===== src/rtl/game_pkg.sv =====
// Constants, state encodings, sound codes and the row expansion shared by the scheduler and the game logic.
// Holds no logic of its own; the game core imports the same speed constants.
package game_pkg;

  localparam logic [31:0] BASE_PERIOD_DEF  = 32'd25_000_000;
  localparam logic [31:0] MIN_PERIOD_DEF   = 32'd5_000_000;
  localparam logic [31:0] STEP_DEF         = 32'd100_000;
  localparam int unsigned FIFO_DEPTH_DEF   = 4;
  localparam int unsigned SPAWN_THRESH_DEF = 8;

  typedef enum logic [1:0] {
    S_IDLE  = 2'd0,
    S_PRIME = 2'd1,
    S_RUN   = 2'd2,
    S_PAUSE = 2'd3
  } sched_state_t;

  typedef enum logic [2:0] {
    SND_NONE      = 3'd0,
    SND_PERFECT   = 3'd1,
    SND_GOOD      = 3'd2,
    SND_MISS      = 3'd3,
    SND_LEVEL_UP  = 3'd4,
    SND_GAME_OVER = 3'd5
  } snd_cmd_t;

  // Each of the four high random bits becomes a two-lane note; weak low nibbles spawn nothing.
  function automatic logic [7:0] expand_row(input logic [7:0] rnd, input logic [4:0] thresh);
    logic [7:0] row;
    row = 8'd0;
    if ({1'b0, rnd[3:0]} >= thresh) begin
      row = {rnd[7], rnd[7], rnd[6], rnd[6], rnd[5], rnd[5], rnd[4], rnd[4]};
    end
    return row;
  endfunction

endpackage


===== src/rtl/note_scheduler_row_fifo.sv =====
// row_fifo: synchronous pending-row buffer; push and pop in the same cycle, flush empties it.
// Head is read combinationally; pushes are dropped when full unless a pop frees the slot.
module row_fifo #(
  parameter int unsigned DEPTH = 4,
  parameter int unsigned WIDTH = 8
) (
  input  logic                     clk,
  input  logic                     rst,
  input  logic                     flush,
  input  logic                     push,
  input  logic [WIDTH-1:0]         push_dat,
  input  logic                     pop,
  output logic [WIDTH-1:0]         head_dat,
  output logic [$clog2(DEPTH):0]   level,
  output logic                     empty
);

  localparam int unsigned AW = $clog2(DEPTH);
  localparam int unsigned LW = $clog2(DEPTH) + 1;
  localparam logic [LW-1:0] FULL_LV = LW'(DEPTH);

  logic [WIDTH-1:0] mem_q [DEPTH];
  logic [WIDTH-1:0] mem_d [DEPTH];
  logic [AW-1:0]    wr_ptr_q, wr_ptr_d;
  logic [AW-1:0]    rd_ptr_q, rd_ptr_d;
  logic [LW-1:0]    level_q, level_d;
  logic             do_push, do_pop;

  always_comb begin
    do_pop   = pop && (level_q != '0);
    do_push  = push && ((level_q != FULL_LV) || do_pop);
    mem_d    = mem_q;
    wr_ptr_d = wr_ptr_q;
    rd_ptr_d = rd_ptr_q;
    level_d  = level_q;
    if (flush) begin
      wr_ptr_d = '0;
      rd_ptr_d = '0;
      level_d  = '0;
    end else begin
      if (do_push) begin
        mem_d[wr_ptr_q] = push_dat;
        wr_ptr_d        = wr_ptr_q + AW'(1);
      end
      if (do_pop) begin
        rd_ptr_d = rd_ptr_q + AW'(1);
      end
      case ({do_push, do_pop})
        2'b10:   level_d = level_q + LW'(1);
        2'b01:   level_d = level_q - LW'(1);
        default: level_d = level_q;
      endcase
    end
  end

  always_ff @(posedge clk) begin
    if (rst) begin
      mem_q    <= '{default: '0};
      wr_ptr_q <= '0;
      rd_ptr_q <= '0;
      level_q  <= '0;
    end else begin
      mem_q    <= mem_d;
      wr_ptr_q <= wr_ptr_d;
      rd_ptr_q <= rd_ptr_d;
      level_q  <= level_d;
    end
  end

  assign head_dat = mem_q[rd_ptr_q];
  assign level    = level_q;
  assign empty    = (level_q == '0);

endmodule


===== src/rtl/note_scheduler.sv =====
// note_scheduler: fall-tick sequencer with pending-row FIFO and hit-driven speed ramp; all outputs registered.
// Optional head preview on o_Next_Row is enabled by defining NOTE_SCHED_PREVIEW_EN.
module note_scheduler
  import game_pkg::*;
#(
  parameter logic [31:0] BASE_PERIOD  = BASE_PERIOD_DEF,
  parameter logic [31:0] MIN_PERIOD   = MIN_PERIOD_DEF,
  parameter logic [31:0] STEP         = STEP_DEF,
  parameter int unsigned FIFO_DEPTH   = FIFO_DEPTH_DEF,
  parameter int unsigned SPAWN_THRESH = SPAWN_THRESH_DEF
) (
  input  logic                          i_Clk,
  input  logic                          i_Rst,
  input  logic                          i_Start,
  input  logic                          i_Stop,
  input  logic                          i_Pause,
  input  logic [1:0]                    i_Speed_Opt,
  input  logic                          i_Hit,
  input  logic [7:0]                    i_Rand_Val,
  input  logic                          i_Rand_Valid,
  output logic                          o_Tick,
  output logic [7:0]                    o_Row,
  output logic [31:0]                   o_Phase,
  output logic [31:0]                   o_Period,
  output logic                          o_Running,
  output logic                          o_Underrun,
  output logic [$clog2(FIFO_DEPTH):0]   o_Level,
  output logic [7:0]                    o_Next_Row
);

  localparam int unsigned LW = $clog2(FIFO_DEPTH) + 1;
  localparam logic [LW-1:0] FULL_LV    = LW'(FIFO_DEPTH);
  localparam logic [4:0]    THRESH     = 5'(SPAWN_THRESH);
  localparam logic [31:0]   RAMP_FLOOR = MIN_PERIOD + STEP;

  sched_state_t state_q, state_d;
  logic [31:0]  phase_q, phase_d;
  logic [31:0]  period_q, period_d;
  logic         tick_q, tick_d;
  logic         underrun_q, underrun_d;
  logic [7:0]   row_q, row_d;

  logic [31:0]  speed_period;
  logic [31:0]  ramp_period;
  logic [31:0]  eff_period;
  logic         fifo_pop;
  logic [7:0]   fifo_head;
  logic [7:0]   push_row;
  logic [LW-1:0] fifo_level;
  logic         fifo_empty;

  assign push_row = expand_row(i_Rand_Val, THRESH);

  row_fifo #(
    .DEPTH (FIFO_DEPTH),
    .WIDTH (8)
  ) u_row_fifo (
    .clk      (i_Clk),
    .rst      (i_Rst),
    .flush    (i_Stop),
    .push     (i_Rand_Valid),
    .push_dat (push_row),
    .pop      (fifo_pop),
    .head_dat (fifo_head),
    .level    (fifo_level),
    .empty    (fifo_empty)
  );

  always_comb begin
    case (i_Speed_Opt)
      2'b01:   speed_period = BASE_PERIOD >> 1;
      2'b10:   speed_period = BASE_PERIOD >> 2;
      default: speed_period = BASE_PERIOD;
    endcase
  end

  // Subtract only when it cannot dip below the floor, so the period never wraps.
  assign ramp_period = (period_q >= RAMP_FLOOR) ? (period_q - STEP) : MIN_PERIOD;
  assign eff_period  = ((state_q == S_RUN) && i_Hit) ? ramp_period : period_q;

  always_ff @(posedge i_Clk) begin
    if (i_Rst) begin
      state_q    <= S_IDLE;
      phase_q    <= '0;
      period_q   <= BASE_PERIOD;
      tick_q     <= 1'b0;
      row_q      <= '0;
      underrun_q <= 1'b0;
    end else begin
      state_q    <= state_d;
      phase_q    <= phase_d;
      period_q   <= period_d;
      tick_q     <= tick_d;
      row_q      <= row_d;
      underrun_q <= underrun_d;
    end
  end

  always_comb begin
    state_d = state_q;
    if (i_Stop) begin
      state_d = S_IDLE;
    end else begin
      case (state_q)
        S_IDLE:  if (i_Start) state_d = S_PRIME;
        S_PRIME: if (fifo_level == FULL_LV) state_d = S_RUN;
        S_RUN:   if (i_Pause) state_d = S_PAUSE;
        S_PAUSE: if (!i_Pause) state_d = S_RUN;
        default: state_d = S_IDLE;
      endcase
    end
  end

  // The compare uses the post-hit period so a hit that overtakes the phase ticks on the next cycle.
  always_comb begin
    phase_d    = phase_q;
    period_d   = period_q;
    tick_d     = 1'b0;
    row_d      = '0;
    underrun_d = 1'b0;
    fifo_pop   = 1'b0;
    if (i_Stop) begin
      phase_d = '0;
    end else begin
      case (state_q)
        S_IDLE: begin
          period_d = speed_period;
          phase_d  = '0;
        end
        S_RUN: begin
          period_d = eff_period;
          if (!i_Pause) begin
            if (phase_q >= eff_period) begin
              tick_d     = 1'b1;
              phase_d    = '0;
              fifo_pop   = !fifo_empty;
              row_d      = fifo_empty ? 8'd0 : fifo_head;
              underrun_d = fifo_empty;
            end else begin
              phase_d = phase_q + 32'd1;
            end
          end
        end
        default: begin
          phase_d = phase_q;
        end
      endcase
    end
  end

  assign o_Tick     = tick_q;
  assign o_Row      = row_q;
  assign o_Phase    = phase_q;
  assign o_Period   = period_q;
  assign o_Running  = (state_q == S_RUN) || (state_q == S_PAUSE);
  assign o_Underrun = underrun_q;
  assign o_Level    = fifo_level;

`ifdef NOTE_SCHED_PREVIEW_EN
  assign o_Next_Row = fifo_empty ? 8'd0 : fifo_head;
`else
  assign o_Next_Row = 8'd0;
`endif

endmodule


===== config.mk =====
export PLATFORM = ihp-sg13g2
export DESIGN_NAME = note_scheduler
export DESIGN_NICKNAME = d
export VERILOG_FILES = /design/src/rtl/game_pkg.sv /design/src/rtl/note_scheduler_row_fifo.sv /design/src/rtl/note_scheduler.sv
export SDC_FILE = /design/constraint.sdc
export NUM_CORES = 1
export LEC_CHECK = 0
export ABC_AREA = 1
export ABC_CLOCK_PERIOD_IN_PS = 3100
export BUFFER_PORTS_ARGS = -buffer_cell sg13g2_buf_2
export CELL_PAD_IN_SITES_DETAIL_PLACEMENT = 1
export CELL_PAD_IN_SITES_GLOBAL_PLACEMENT = 1
export CORE_MARGIN = 20
export CORE_UTILIZATION = 44
export DETAILED_ROUTE_END_ITERATION = 16
export HOLD_SLACK_MARGIN = 0.06
export PLACE_DENSITY = 0.93
export SYNTH_ARGS = -nofsm -noshare
export SYNTH_HDL_FRONTEND = slang
export SYNTH_SLANG_ARGS = --single-unit

===== constraint.sdc =====
create_clock -name i_Clk -period 3.1 [get_ports i_Clk]
set_input_delay 0.31 -clock i_Clk [delete_from_list [all_inputs] [get_ports i_Clk]]
set_output_delay 0.31 -clock i_Clk [all_outputs]
set_load 0.05 [all_outputs]

* After elaboration in Yosys (flattened, before gate mapping) *
Cells that the tools add are included.

operators by class
  bitwise gates (word level) = 5
  shift operators = 0
  reductions and logical operators = 20
  muxes and demuxes = 25
  $add $sub $neg = 6
  divide/modulo/power cells = 0
  multiply operators = 0
  equal/unequal tests = 14
  magnitude comparators = 6

operator list
  kind                                                                                   count
  32-bit 2-to-1 mux                                                                      4
  32-bit one-hot mux with 2 select lines                                                 2
  25-bit one-hot mux with 2 select lines                                                 1
  32-bit by 1-bit adder with 32-bit output, second input constant                        1
  32-bit bitwise mux                                                                     1
  32-bit by 23-bit greater-or-equal comparator with 1-bit output, second input constant  1
  32-bit greater-or-equal comparator                                                     1
  8-bit 2-to-1 mux                                                                       4
  32-bit by 17-bit subtractor with 32-bit output, second input constant                  1
  8-bit binary-select mux with 2-bit select                                              1
  8-bit demux with 2-bit select                                                          1
  2-bit != test, second input constant                                                   5
  2-bit == test, second input constant                                                   4
  2-bit 2-to-1 mux                                                                       4
  2-bit one-hot mux with 4 select lines                                                  1
  2-bit by 1-bit == test with 1-bit output, second input constant                        3
  3-bit greater-or-equal comparator, second input constant                               2
  2-bit inverter with 3-bit output                                                       2
  3-bit one-hot mux with 2 select lines                                                  1
  2-bit AND reduction                                                                    3
  6-bit OR reduction                                                                     1
  1-bit 2-to-1 mux                                                                       5
  5-bit OR reduction                                                                     1
  2-bit by 1-bit adder with 2-bit output, second input constant                          2
  17 further kinds                                                                       24

word-level totals
  bits of input ports = 17
  bits in read-only memories = 0
  register bits = 115
  output and inout bits = 86
  memory bits (writable) = 0
  bits in latches = 0
  word-level logic and storage cells = 89
  memories kept = 0

* Logic depth before layout (Yosys ltp) *
Gate-level depths: netlist of the first run.

  word-level depth = 13
  gate-level depth with buffers = 28
  mapped depth without buffers = 28

* By module *
Synthesis of the first run repeated with hierarchy kept, for this count alone.

unflattened totals
  cell total of the unflattened synthesis = 967
  area, all modules = 13095.7 um^2

by module, submodules not included
  module          area each (um^2)  sequential area each (um^2)  instances  cells an instance
  note_scheduler  9049.9            3723.1                       1          690
  row_fifo        4045.8            1910.6                       1          277

* Worst setup path after synthesis of the first run *
Ideal clock, no wire load.

  kind = reg-to-reg
  start point = reg phase_q[1] (netlist: o_Phase[1])
  end point = reg phase_q[31] (netlist: o_Phase[31])
  period minus slack after synthesis = 2821 ps
  path slack = 279 ps
  data arrival time = 2700 ps
  buffers on the path = 0
  setup time = 121 ps
  stages on the path, launching flop included = 16
  required time = 2979 ps
  cells stage by stage = dfrbpq_1 > nand2_2 > nor3_2 > nand4_1 > nor3_2 > nand4_1 > nor3_2 > nand4_1 > nor3_2 > nand4_1 > nor3_2 > nand4_1 > nor3_2 > nand3_1 > nand2b_1 > a21oi_2

between the ends
  cells in the longest elaborated chain, start to end = 4
  elaborated cells between the ends (all ways) = 5
  those cells by class = add/sub: 1; order compare: 1; mux: 3

RTL lines
  what                                                                                                   line                                          text
  start, declared                                                                                        note_scheduler.sv:37                          logic [31:0] phase_q, phase_d;
  start signal, assigned                                                                                 note_scheduler.sv:91                          phase_q <= phase_d;
  32-bit by 1-bit adder with 32-bit output / 32-bit greater-or-equal comparator (equally long branches)  note_scheduler.sv:140, note_scheduler.sv:133
  32-bit 2-to-1 mux (*)                                                                                  note_scheduler.sv:133                         if (phase_q >= eff_period) begin
  32-bit 2-to-1 mux (*)                                                                                  note_scheduler.sv:132                         if (!i_Pause) begin
  32-bit one-hot mux with 2 select lines (*)                                                             note_scheduler.sv:125                         case (state_q)

Mark *: on every way between the ends. The rest lies on a longest branch, timed or not. The select of a mux whose other input is x is not followed.
A chain may end at the register's enable or synchronous reset.

* Worst setup path after layout of the first run *
  start point = reg period_q[5] (netlist: o_Period[5])
  end point = reg u_row_fifo.mem_q[27] in the netlist's numbering

between the ends
  cells in the longest elaborated chain, start to end = 12
  elaborated cells between the ends (all ways) = 13
  those cells by class = add/sub: 1; order compare: 2; mux: 6; reduce/logical: 4

RTL lines
  what                                                                                                                                     line                           text
  start, declared                                                                                                                          note_scheduler.sv:38           logic [31:0] period_q, period_d;
  start signal, assigned                                                                                                                   note_scheduler.sv:92           period_q <= period_d;
  32-bit by 17-bit subtractor with 32-bit output / 32-bit by 23-bit greater-or-equal comparator with 1-bit output (equally long branches)  note_scheduler.sv:78           assign ramp_period = (period_q >= RAMP_FLOOR) ? (period_q - STEP) : MIN_PERIOD;
  32-bit 2-to-1 mux                                                                                                                        note_scheduler.sv:78
  32-bit 2-to-1 mux (*)                                                                                                                    note_scheduler.sv:79           assign eff_period = ((state_q == S_RUN) && i_Hit) ? ramp_period : period_q;
  32-bit greater-or-equal comparator (*)                                                                                                   note_scheduler.sv:133
  1-bit 2-to-1 mux (*)                                                                                                                     note_scheduler.sv:133
  1-bit 2-to-1 mux (*)                                                                                                                     note_scheduler.sv:132
  1-bit 2-to-1 mux (*)                                                                                                                     note_scheduler.sv:125
  1-bit 2-to-1 mux (*)                                                                                                                     note_scheduler.sv:122          if (i_Stop) begin
  1-bit logical AND (*)                                                                                                                    note_scheduler_row_fifo.sv:30  do_pop = pop && (level_q != '0);
  1-bit logical OR (*)                                                                                                                     note_scheduler_row_fifo.sv:31  do_push = push && ((level_q != FULL_LV) || do_pop);
  1-bit logical AND (*)                                                                                                                    note_scheduler_row_fifo.sv:31
  2-bit AND reduction (no line) (*)                                                                                                        --
  end signal, assigned                                                                                                                     note_scheduler_row_fifo.sv:63  mem_q <= mem_d;
  end, declared                                                                                                                            note_scheduler_row_fifo.sv:22  logic [WIDTH-1:0] mem_q [DEPTH];

Mark *: on every way between the ends. The rest lies on a longest branch, timed or not.

==> results of run 1 <==
==> layout make-up <==
type | count | area (µm²) | share of cell area
multi-input cells | 620 | 5490 | 0.411
flip-flops and latches | 95 | 4650 | 0.349
repair buffers | 149 | 1270 | 0.0952
clock buffers | 17 | 749 | 0.0561
tie cells | 103 | 748 | 0.0560
inverters | 78 | 432 | 0.0323
clock inverters | 1 | 5.44 | 0.000408
==> worst paths after layout <==
path	start	to	slack, ns	depth (start not counted)
hold / removal	i_Start	state_q[0]$_SDFFE_PP0P_	0.25	3
setup / recovery	o_Period[5]$_SDFFE_PP0P_	u_row_fifo.mem_q[27]$_SDFFE_PP0P_	0.29	25
setup reg to reg	o_Period[5]$_SDFFE_PP0P_	u_row_fifo.mem_q[27]$_SDFFE_PP0P_	0.29	25
hold reg to reg	u_row_fifo.mem_q[11]$_SDFFE_PP0P_	u_row_fifo.mem_q[11]$_SDFFE_PP0P_	0.29	2
==> power breakdown <==
| part | total (µW) | switching (µW) | internal, µW |
|---|---|---|---|
| Combinational | 182 | 136 | 45.9 |
| Sequential | 1690 | 17.9 | 1670 |
| Clock | 1140 | 370 | 773 |
| Total | 3010 | 524 | 2490 |
==> stage by stage <==
step,setup TNS (ns),setup slack [ns],std cells
3_3_place_gp,0,0.240,1042
2_1_floorplan,0,0.279,942
5_1_grt,-0.130,-0.0293,1063
6_report,0,0.285,1063
3_5_place_dp,0,0.0799,1042
4_1_cts,0,0.0370,1060
==> kinds of logic (layout without fill, tap and decap cells) <==
family | count (synthesis) | after routing | share of synthesized area
AOI/OAI and AO/OA | 156 | 156 | 0.141
xor gates and xnor gates | 28 | 28 | 0.0374
buffers and inverters | 124 | 245 | 0.0705
DFF | 95 | 95 | 0.428
other | 2 | 103 | 0.00133
and+or+nand+nor | 436 | 436 | 0.322
==> cell usage after synthesis, drive strengths merged <==
| library cell | number |
|---|---|
| and2 | 5 |
| tiehi | 1 |
| xor2 | 7 |
| nor2 | 126 |
| a21o | 4 |
| or2 | 1 |
| nor2b | 18 |
| a22oi | 34 |
| nand4 | 11 |
| nand3b | 1 |
| nor4 | 3 |
| xnor2 | 21 |
| nand2 | 164 |
| tielo | 1 |
| o21ai | 38 |
| buf | 46 |
| inv | 78 |
| a21oi | 73 |
| nor3 | 21 |
| a221oi | 7 |
| nand3 | 55 |
| dfrbpq | 95 |
| nand2b | 31 |
==> layout by cell type, fill, tap and decap left out, types with 16 or more instances in the layout <==
cell             count
sg13g2_a21oi_1      72
sg13g2_a22oi_1      34
sg13g2_buf_1        50
sg13g2_buf_16       16
sg13g2_buf_2        97
sg13g2_dfrbpq_1     95
sg13g2_inv_1        77
sg13g2_nand2_1     157
sg13g2_nand2b_1     31
sg13g2_nand3_1      55
sg13g2_nor2_1      123
sg13g2_nor2b_1      16
sg13g2_o21ai_1      38
sg13g2_tiehi        95
sg13g2_xnor2_1      21
==> worst max-delay path, cell delays in order (launching register included) <==
cell,delay [ns]
sg13g2_dfrbpq_1,0.25
sg13g2_o21ai_1,0.17
sg13g2_nand2_1,0.11
sg13g2_nand3_1,0.11
sg13g2_nand2_1,0.12
sg13g2_nand2_2,0.10
sg13g2_nand2_2,0.10
sg13g2_nor2b_2,0.09
sg13g2_nand2_1,0.10
sg13g2_nand2_1,0.06
sg13g2_nand2b_1,0.12
sg13g2_nand2_1,0.08
sg13g2_nand3_1,0.08
sg13g2_nor2_1,0.08
sg13g2_nand2_1,0.06
sg13g2_nor2_1,0.06
sg13g2_a21oi_1,0.07
sg13g2_nand2_1,0.09
sg13g2_nand2_1,0.08
sg13g2_nand2_1,0.10
sg13g2_nand2_2,0.10
sg13g2_a21oi_1,0.17
sg13g2_nand2_2,0.17
sg13g2_buf_1,0.11
sg13g2_a21oi_1,0.08
sg13g2_nor2_1,0.04
==> flip-flops by register name, summed over array words and instances (netlist names) <==
name / count
o_Row: 4
o_Period: 32
o_Underrun: 1
o_Tick: 1
o_Phase: 32
u_row_fifo.mem_q: 16
u_row_fifo.rd_ptr_q: 2
u_row_fifo.level: 3
u_row_fifo.wr_ptr_q: 2
state_q: 2
==> routing by layer <==
metal / vias to the layer above / wire [µm] / global-route usage
Metal2: 2696 / 13700 / 0.223
Metal1: 3177 / - / -
Metal3: 129 / 12100 / 0.153
Metal4: 2 / 673 / 0.000685
Metal5: - / 34 / 0
==> what timing repair did <==
| item | 4_1_cts | 5_1_grt |
|---|---|---|
| hold buffers | 0 | 0 |
| setup buffers | 0 | 4 |
| endpoints found under the setup margin | 0 | 48 |
| gates resized for setup | 0 | 22 |
==> out/metrics.sh, run 1 <==
POWER-PER-CELL-AREA_mW_PER_MM2=226
WORST_SLEW_MARGIN_REL=0.860
GRT_ANTENNA_BEFORE_REPAIR=0
WORSTPATHREQUIRED_NS=3.28
GP_CONGESTION=0.554
DRT_DRC_VIOLATIONS_LEFT=0
N_FILL_CELL=1790
FIRST_ITER_VIOLATIONS=347
SLEW_VIOLS_FINAL=0
FIN_CRIT_SH=0.908
DIE_X_UM=197
SYNTH.TOP_CELL.AREA_SHARE=0.428
DESIGN.PORTCOUNT=103
DRT_PASS1_ITERATIONS=4
GRT_PASS1_VIAS=6352
ANTENNA_VIOLATING_NETS_POST_ROUTE=0
CORE.ROWCOUNT=40
FINAL_NET_COUNT=1081
POSTPLACECELLAREA_MM2=0.0125
TAP_CELLS=0
CTS_TREE='built'
FP.DIEAREA_MM2=0.0389
OUTCOME='complete, but fails checks'
GRT_MAX_DEGREE=17
GRT-OVFL-TOTAL=0
CLOCK_TRANSITION_TIME_AT_THE_FLIP_FLOP_CLOCK_PINS_OF_THE_WORST_SETUP_AND_HOLD_PATHS_NS=0.03
WORST_EP_ARRIVAL_TIME_NS=2.99
DRV_CAP=0
SYN-MEAN-INSTANCE-AREA_UM2=12.9
CLOCK_ROOT_BUFFER='sg13g2_buf_8'
GRT_PASS1_WL_UM=41900
CTSLONGESTPATHBUFFERS=2
END_KIND='register'
POWER.LEAKAGE_uW=0.584
CTS_NUM_SINKS=95
WORST_CLOCK_SKEW_NS=0.00433
NUMBER_OF_HOLD_VIOLATIONS_IN_THE_FINAL_REPORT=0
FLOORPLAN.INITIALDENSITY=0.459
YOSYSSEQAREASHARE=0.428
ROUTE.DETAILED.VIAS_PER_INST=5.65
FINALSETUPVIOLCOUNT=0
PEAKVDDDROP_uV=5350
GRT_SETUP_UNREPAIRED='true'
GLOBALROUTETOTALUTIL=0.0921
FMAX_GHz=0.355
SYNTH.FF_LATCH_COUNT=95
MAX_FANOUT_VIOLATION_COUNT=1
HOLD-WORST-SLACK_NS=0.251
CLKLATENCYLATEPIN_NS=0.30
POST_ROUTE_CELLS_DRIVE_ABOVE_1_SHARE=0.130
FIN_AREA_MM2=0.0134
ANTENNA_CELL_COUNT=0
UTILIZATION=0.563
REPORT.POWER.TOTAL_uW=3010
FAILED_CHECKS='fanout limit'
CHIPHEIGHT_UM=197
NETLIST.TOP_CELL.BY_AREA='sg13g2_dfrbpq_1'
NUMCTSBUFFERS=17
HTREE_NUM_LEVELS=4
WORST-SLEW-PIN-TRANSITION_NS=0.350
CRIT_FANOUT=8
TOTALWIRELENGTH_UM=26500
YS_TOP_CELLS_BY_AREA='sg13g2_dfrbpq_1, sg13g2_nand2_1, sg13g2_nor2_1'
PERIOD_MINUS_SLACK_NS=2.81
SYNTH.YOSYS.WARNINGS=1
CELLS_AFTER_SYNTHESIS=841
SYNTHTOLAYOUTAREAGROWTH_PCT=22.7
FLOORPLAN.CORE_AREA_MM2=0.0237
TIMING.CRITICAL_PATH.FROM_TYPE='register'
VIA_COUNT=6004
KIND_OF_PATH_BEHIND_THE_TIGHTEST_HOLD_CHECK='in -> reg'
YOSYS.CELL_TYPES.COUNT=28
SYNTH_AREA_MM2=0.0109
DP.FINAL_HPWL_UM=21200
ROUTEDWLPERCELL_UM=24.9
TIMING_WORST_SETUP_PATH_TYPE='reg -> reg'
PORT_BUFFERS=91
(Power assumes the default switching activity.)
==> run 2, diff against run 1 <==
--- a/config.mk
+++ b/config.mk
@@ -13,6 +13,7 @@
 export CORE_MARGIN = 20
 export CORE_UTILIZATION = 44
 export DETAILED_ROUTE_END_ITERATION = 16
+export GPL_TIMING_DRIVEN = 0
 export HOLD_SLACK_MARGIN = 0.06
 export PLACE_DENSITY = 0.93
 export SYNTH_ARGS = -nofsm -noshare
==> run 2 against run 1 <==
The flow still finishes with violations (fanout limit). Sequential power is essentially flat. Power is 1.1% higher. Clock skew increased by 0.00053 ns. Largest cell class unchanged. Sequential share of layout area fell by 0.95 points. Combinational power grew 8%. Die area unchanged. Setup slack got worse by 0.15 ns.
==> out/metrics.sh, run 2 (synthesized netlist as in run 1, its figures left out) <==
CPLARGESTDELAYFAMILY='simple AND/OR/NAND/NOR gates'
GLOBALROUTETOTALUTIL=0.103  # +0.0107
CLOCK_TRANSITION_TIME_AT_THE_FLIP_FLOP_CLOCK_PINS_OF_THE_WORST_SETUP_AND_HOLD_PATHS_NS=0.03  # about the same
DRT_DRC_VIOLATIONS_LEFT=0  # unchanged
UTILIZATION=0.580  # +0.0174
SYNTHTOLAYOUTAREAGROWTH_PCT=26.5
WORST_CLOCK_SKEW_NS=0.00487  # +0.000531 ns
POWER-PER-CELL-AREA_mW_PER_MM2=221  # -2.0%
CLOCK_ROOT_BUFFER='sg13g2_buf_8'
SEQUENTIALPOWERSHARE=0.555  # -0.005
GRT_MAX_DEGREE=17  # unchanged
WORST-SLEW-PIN-TRANSITION_NS=0.392  # +0.0423 ns
DRT_PASS1_ITERATIONS=5  # +1
HOLD-WORST-SLACK_NS=0.235  # -0.0156 ns
TIMING.CRITICAL_PATH.FROM_TYPE='register'
GRT_PASS1_VIAS=6446  # +1.5%
TOTALWIRELENGTH_UM=30500  # +15%
CLKLATENCYLATEPIN_NS=0.30  # about the same
FIN_CRIT_SH=0.957  # +0.0487
GRT_PASS1_WL_UM=45500  # +8.6%
MAX_FANOUT_VIOLATION_COUNT=1  # unchanged
REPORT.POWER.TOTAL_uW=3050  # +1.1%
INTERNAL-POWER_uW=2490  # +0.22%
CHIPHEIGHT_UM=197  # unchanged
CRITICAL_PATH.MOST_COMMON_CELL='sg13g2_nor3_2'
ANTENNA_CELL_COUNT=0  # unchanged
MULTIINPUTGATEAREA_MM2=0.00553  # +0.73%
DIE_X_UM=197  # unchanged
FLOORPLAN.CORE_AREA_MM2=0.0237  # unchanged
ANTENNA_VIOLATING_NETS_POST_ROUTE=0  # unchanged
CTS_NUM_SINKS=95  # unchanged
GRT-OVFL-TOTAL=0  # unchanged
PEAKVDDDROP_uV=7150  # +34%
FINAL_NET_COUNT=1120  # +3.6%
FLOORPLAN.INITIALDENSITY=0.459  # unchanged
MOST_COMMON_LIBRARY_CELL_IN_THE_LAYOUT_IGNORING_FILL_AND_TAPS='sg13g2_nand2_1'
CRIT_PATH_MAX_INCR_DELAY_NS=0.22  # -0.03 ns
CTS_TREE='built'
POWER.SWITCHING_FRACTION=0.181  # +0.00699
GRT_ANTENNA_BEFORE_REPAIR=0  # unchanged
END_KIND='register'
PERIOD_MINUS_SLACK_NS=2.97  # +0.151 ns
CORE.ROWCOUNT=40  # unchanged
MOST-COMMON-LAYOUT-CELLS='sg13g2_nand2_1, sg13g2_nor2_1, sg13g2_buf_2, sg13g2_tiehi, sg13g2_dfrbpq_1'
CTS_HOLD_REPAIR.BUFFERS=0  # unchanged
SLEW_VIOLS_FINAL=0  # unchanged
TAP_CELLS=0  # unchanged
CRIT_SLOWEST_CELL='sg13g2_dfrbpq_2'
SWITCHINGPOWER_uW=550  # +5.1%
ROUTE.DETAILED.VIAS_PER_INST=5.82  # +3.1%
POWER.SHARE.COMBINATIONAL=0.065  # +0.005
ROUTEDWLPERCELL_UM=27.7  # +11%
PORT_BUFFERS=89  # -2.2%
FINALSETUPVIOLCOUNT=0  # unchanged
OUTCOME='complete, but fails checks'
TIMING_WORST_SETUP_PATH_TYPE='reg -> reg'
GP_CONGESTION=0.546  # -1.5%
FIRST_ITER_VIOLATIONS=374  # +7.8%
WORSTPATHREQUIRED_NS=3.27  # about the same
PWR-SHARE-CLK=0.381  # +0.002
DESIGN.PORTCOUNT=103  # unchanged
DRV_CAP=0  # unchanged
PATH_BUF_INV=4  # +3
NUMBER_OF_HOLD_VIOLATIONS_IN_THE_FINAL_REPORT=0  # unchanged
CTSLONGESTPATHBUFFERS=2  # unchanged
CRIT_FANOUT=5  # -3
POST_ROUTE_CELLS_DRIVE_ABOVE_1_SHARE=0.147  # +0.0172
WORST_EP_ARRIVAL_TIME_NS=3.13  # +0.14 ns
POWER.LEAKAGE_uW=0.566  # -3.1%
NUMCTSBUFFERS=17  # unchanged
FP.DIEAREA_MM2=0.0389  # unchanged
WORST_SLEW_MARGIN_REL=0.843  # -0.0169
KIND_OF_PATH_BEHIND_THE_TIGHTEST_HOLD_CHECK='in -> reg'
N_FILL_CELL=1764  # -1.5%
DP.FINAL_HPWL_UM=23900  # +13%
HTREE_NUM_LEVELS=4  # unchanged
FINAL-SEQ-AREA_MM2=0.00467  # +0.27%
FMAX_GHz=0.337  # -5.1%
VIA_COUNT=6419  # +6.9%
FAILED_CHECKS='fanout limit'
CRIT_CHAIN='nand2_2, nor3_2, nand4_1, buf_2, nor3_2, nand4_1, buf_2, nor3_2, nand4_1, nor3_2, nand4_1, buf_2, nor3_2, nand4_1, buf_2, nor3_2, nand2_1, nand2_1, nand3_1, a21oi_1'
[run 2: cell count changes in the layout (fill, tap and decap cells not counted), sizes merged]
cell | before | now
buf | 166 | 205
[run 2: through the flow]
step / setup WS, ns / TNS, ns / cells / area, µm²
finish: 0.134 / 0 / 1102 / 13800
floorplan: 0.279 / 0 / 942 / 11600
detailed placement: -0.630 / -23.63 / 1060 / 12600
CTS: 0.00802 / 0 / 1084 / 13500
global placement: -0.239 / -3.76 / 1031 / 12400
global route: -0.137 / -0.546 / 1102 / 13800
[run 2: layer usage]
layer   GRT usage  vias up  wire [µm]
Metal4   0.000342        0       1070
Metal2      0.255     2983      15700
Metal5          0        -          0
Metal1          -     3247          -
Metal3      0.166      189      13700
[run 2: worst paths after layout]
check | start | to | slack [ns] | depth (start not counted)
worst max-delay path | o_Phase[1]$_SDFFE_PP0P_ | o_Phase[30]$_SDFFE_PP0P_ | 0.13 | 20
worst min-delay path | i_Start | state_q[0]$_SDFFE_PP0P_ | 0.24 | 3
worst max register to register | o_Phase[1]$_SDFFE_PP0P_ | o_Phase[30]$_SDFFE_PP0P_ | 0.13 | 20
worst min register to register | o_Period[0]$_SDFFE_PP0P_ | o_Period[0]$_SDFFE_PP0P_ | 0.30 | 2
[run 2: cell type report]
cell class / count / area share
multi-input cells: 620 / 0.402
flip-flops and latches: 95 / 0.339
repair buffers: 143 / 0.0927
clock buffers: 17 / 0.0544
tie cells: 103 / 0.0543
inverters: 78 / 0.0318
plain buffers: 45 / 0.0254
clock inverters: 1 / 0.000395
[run 2: power groups by stage]
stage	Combinational, µW	Sequential (µW)	Clock, µW
6_report	197	1690	1160
5_1_grt	215	1690	1230
4_1_cts	190	1690	1180
3_3_place_gp	175	1700	0
3_5_place_dp	187	1700	0
2_1_floorplan	98.8	1720	0
[run 2: timing repair]
action | in CTS | in global routing
endpoints found under the setup margin | 57 | 57
setup buffers | 6 | 19
resized for setup | 21 | 32
pin swaps | 5 | 14
[run 2: worst min-delay path, cell delays in order]
cell            delay (ns)
sg13g2_buf_2          0.06
sg13g2_a22oi_1        0.07
sg13g2_a21oi_1        0.07
==> run 3, diff against run 2 <==
--- a/config.mk
+++ b/config.mk
@@ -8,7 +8,7 @@
 export ABC_AREA = 1
 export ABC_CLOCK_PERIOD_IN_PS = 3100
 export BUFFER_PORTS_ARGS = -buffer_cell sg13g2_buf_2
-export CELL_PAD_IN_SITES_DETAIL_PLACEMENT = 1
+export CELL_PAD_IN_SITES_DETAIL_PLACEMENT = 0
 export CELL_PAD_IN_SITES_GLOBAL_PLACEMENT = 1
 export CORE_MARGIN = 20
 export CORE_UTILIZATION = 44
==> run 3 against run 2 <==
The flow still finishes with violations (fanout limit). Cell count shrank 0.36%. Sequential share of layout area grew 0.15 points. Combinational power shrank 4%. Power shrank 0.41%. Non-clock buffer count shrank 4. Cell area shrank 0.51%. Global-route usage shrank 1.1 points.
==> out/metrics.sh, run 3 (synthesized netlist as in run 1, its figures left out) <==
OUTCOME='complete, but fails checks'
FAILED_CHECKS='fanout limit'
FINALSETUPVIOLCOUNT=0  # unchanged
FINAL_NET_COUNT=1116  # -0.36%
METAL4_WIRE_LENGTH_UM=684  # -36%
POWER-PER-CELL-AREA_mW_PER_MM2=221  # +0.11%
CTS_HOLD_REPAIR.BUFFERS=0  # unchanged
FIN_CRIT_SH=0.933  # -0.0233
POWER.LEAKAGE_uW=0.679  # +20%
TIMING_WORST_SETUP_PATH_TYPE='reg -> reg'
CLOCK_TRANSITION_TIME_AT_THE_FLIP_FLOP_CLOCK_PINS_OF_THE_WORST_SETUP_AND_HOLD_PATHS_NS=0.03  # about the same
GP_CONGESTION=0.546  # unchanged
DRV_CAP=0  # unchanged
ANTENNA_CELL_COUNT=0  # unchanged
DRT_PASS1_ITERATIONS=4  # -1
NUMBER_OF_HOLD_VIOLATIONS_IN_THE_FINAL_REPORT=0  # unchanged
GRT_PASS1_VIAS=6076  # -5.7%
CLKLATENCYLATEPIN_NS=0.30  # about the same
GRT_ANTENNA_BEFORE_REPAIR=0  # unchanged
FP.DIEAREA_MM2=0.0389  # unchanged
POST_ROUTE_CELLS_DRIVE_ABOVE_1_SHARE=0.142  # -0.00493
WORST-SLEW-PIN-TRANSITION_NS=0.348  # -0.0441 ns
FIN_AREA_MM2=0.0137  # -0.51%
DP.FINAL_HPWL_UM=21300  # -11%
GRT_PASS1_WL_UM=40400  # -11%
UTILIZATION=0.577  # -0.00298
ROUTEDWLPERCELL_UM=24.1  # -13%
CTSLONGESTPATHBUFFERS=2  # unchanged
FLOORPLAN.CORE_AREA_MM2=0.0237  # unchanged
WORST_CLOCK_SKEW_NS=0.00792  # +0.00306 ns
SUM_OF_METAL3_WIRE_SEGMENT_LENGTHS_AFTER_DETAILED_ROUTING_UM=13000  # -5.0%
CHIPHEIGHT_UM=197  # unchanged
CRIT_FANOUT=5  # unchanged
GRT_MAX_DEGREE=17  # unchanged
FIRST_ITER_VIOLATIONS=318  # -15%
FLOORPLAN.INITIALDENSITY=0.459  # unchanged
MAX_FANOUT_VIOLATION_COUNT=1  # unchanged
HTREE_NUM_LEVELS=4  # unchanged
GRT-OVFL-TOTAL=0  # unchanged
MOST_COMMON_LIBRARY_CELL_IN_THE_LAYOUT_IGNORING_FILL_AND_TAPS='sg13g2_nand2_1'
FMAX_GHz=0.346  # +2.5%
CTS_NUM_SINKS=95  # unchanged
PERIOD_MINUS_SLACK_NS=2.89  # -0.0723 ns
TIMING.CRITICAL_PATH.FROM_TYPE='register'
N_FILL_CELL=1402  # -21%
CTS_TREE='built'
WIRELENGTH_METAL2_UM=12800  # -19%
FINAL-SEQ-AREA_MM2=0.00466  # about the same
WORST_EP_ARRIVAL_TIME_NS=3.07  # -0.06 ns
CLOCK_ROOT_BUFFER='sg13g2_buf_8'
TAP_CELLS=0  # unchanged
ANTENNA_VIOLATING_NETS_POST_ROUTE=0  # unchanged
TOTALWIRELENGTH_UM=26500  # -13%
PEAKVDDDROP_uV=8690  # +22%
VIA_COUNT=6090  # -5.1%
ROUTE.DETAILED.VIAS_PER_INST=5.55  # -4.8%
CORE.ROWCOUNT=40  # unchanged
MOST-COMMON-LAYOUT-CELLS='sg13g2_nand2_1, sg13g2_nor2_1, sg13g2_buf_2, sg13g2_tiehi, sg13g2_dfrbpq_1'
DRT_DRC_VIOLATIONS_LEFT=0  # unchanged
WORSTPATHREQUIRED_NS=3.28  # about the same
KIND_OF_PATH_BEHIND_THE_TIGHTEST_HOLD_CHECK='in -> reg'
WORST_SLEW_MARGIN_REL=0.861  # +0.0176
DESIGN.PORTCOUNT=103  # unchanged
PORT_BUFFERS=89  # unchanged
GLOBALROUTETOTALUTIL=0.0914  # -0.0115
NUMCTSBUFFERS=17  # unchanged
MULTIINPUTGATEAREA_MM2=0.00551  # -0.43%
END_KIND='register'
POSTPLACECELLAREA_MM2=0.0126  # unchanged
SYNTHTOLAYOUTAREAGROWTH_PCT=25.8
DIE_X_UM=197  # unchanged
SLEW_VIOLS_FINAL=0  # unchanged
-- run 3: area by class of cell --
type	count	area share
sequential	95	0.340
timing repair buffer	139	0.0905
buffer	45	0.0250
inverter	78	0.0319
tie	103	0.0546
multi-input combinational	620	0.402
clock buffer	17	0.0547
clock inverter	1	0.000397
-- run 3: through the flow --
step | std cells | hold slack [ns] | setup TNS, ns | total power (µW) | worst slack, ns
after floorplan | 942 | 0.266 | 0 | 1820 | 0.279
after global placement | 1031 | 0.279 | -3.76 | 1880 | -0.239
final | 1098 | 0.238 | 0 | 3030 | 0.206
after global routing | 1098 | 0.224 | -0.0241 | 3130 | -0.0127
after CTS | 1082 | 0.214 | 0 | 3050 | 0.00205
after detailed placement | 1060 | 0.290 | -17.23 | 1890 | -0.473
-- run 3: what timing repair did --
action | 4_1_cts | 5_1_grt
pin swaps | 2 | 10
setup buffers | 4 | 17
endpoints found under the setup margin | 57 | 57
resized for setup | 13 | 29
-- run 3: final timing paths --
check	from	endpoint	slack [ns]	depth (start not counted)
worst max-delay path	o_Phase[1]$_SDFFE_PP0P_	o_Phase[31]$_SDFFE_PP0P_	0.21	20
worst min-delay path	i_Start	state_q[0]$_SDFFE_PP0P_	0.24	3
worst max register to register	o_Phase[1]$_SDFFE_PP0P_	o_Phase[31]$_SDFFE_PP0P_	0.21	20
worst min register to register	u_row_fifo.mem_q[14]$_SDFFE_PP0P_	u_row_fifo.mem_q[14]$_SDFFE_PP0P_	0.29	2
-- run 3: worst max-delay path, cell delays in order, from the launching register on --
cell	delay, ns
sg13g2_dfrbpq_2	0.22
sg13g2_nand2_2	0.09
sg13g2_nor3_2	0.16
sg13g2_nand4_1	0.14
sg13g2_buf_2	0.12
sg13g2_nor3_2	0.17
sg13g2_nand4_1	0.14
sg13g2_buf_2	0.11
sg13g2_nor3_2	0.14
sg13g2_nand4_1	0.16
sg13g2_buf_4	0.12
sg13g2_nor3_2	0.14
sg13g2_nand4_1	0.13
sg13g2_buf_2	0.12
sg13g2_nor3_2	0.16
sg13g2_nand4_1	0.14
sg13g2_buf_2	0.12
sg13g2_nor3_2	0.10
sg13g2_nand3_1	0.11
sg13g2_nand2b_1	0.12
sg13g2_a21oi_2	0.07
-- run 3: where the power goes --
group	total (µW)	internal [µW]	switching [µW]
clock	1150	774	380
combinational	190	49.1	141
sequential	1690	1670	17.6
-- run 3: layer usage --
metal,track usage,share of wire
Metal2,0.208,0.48
Metal4,0,0.026
Metal3,0.162,0.49
Metal5,0,0
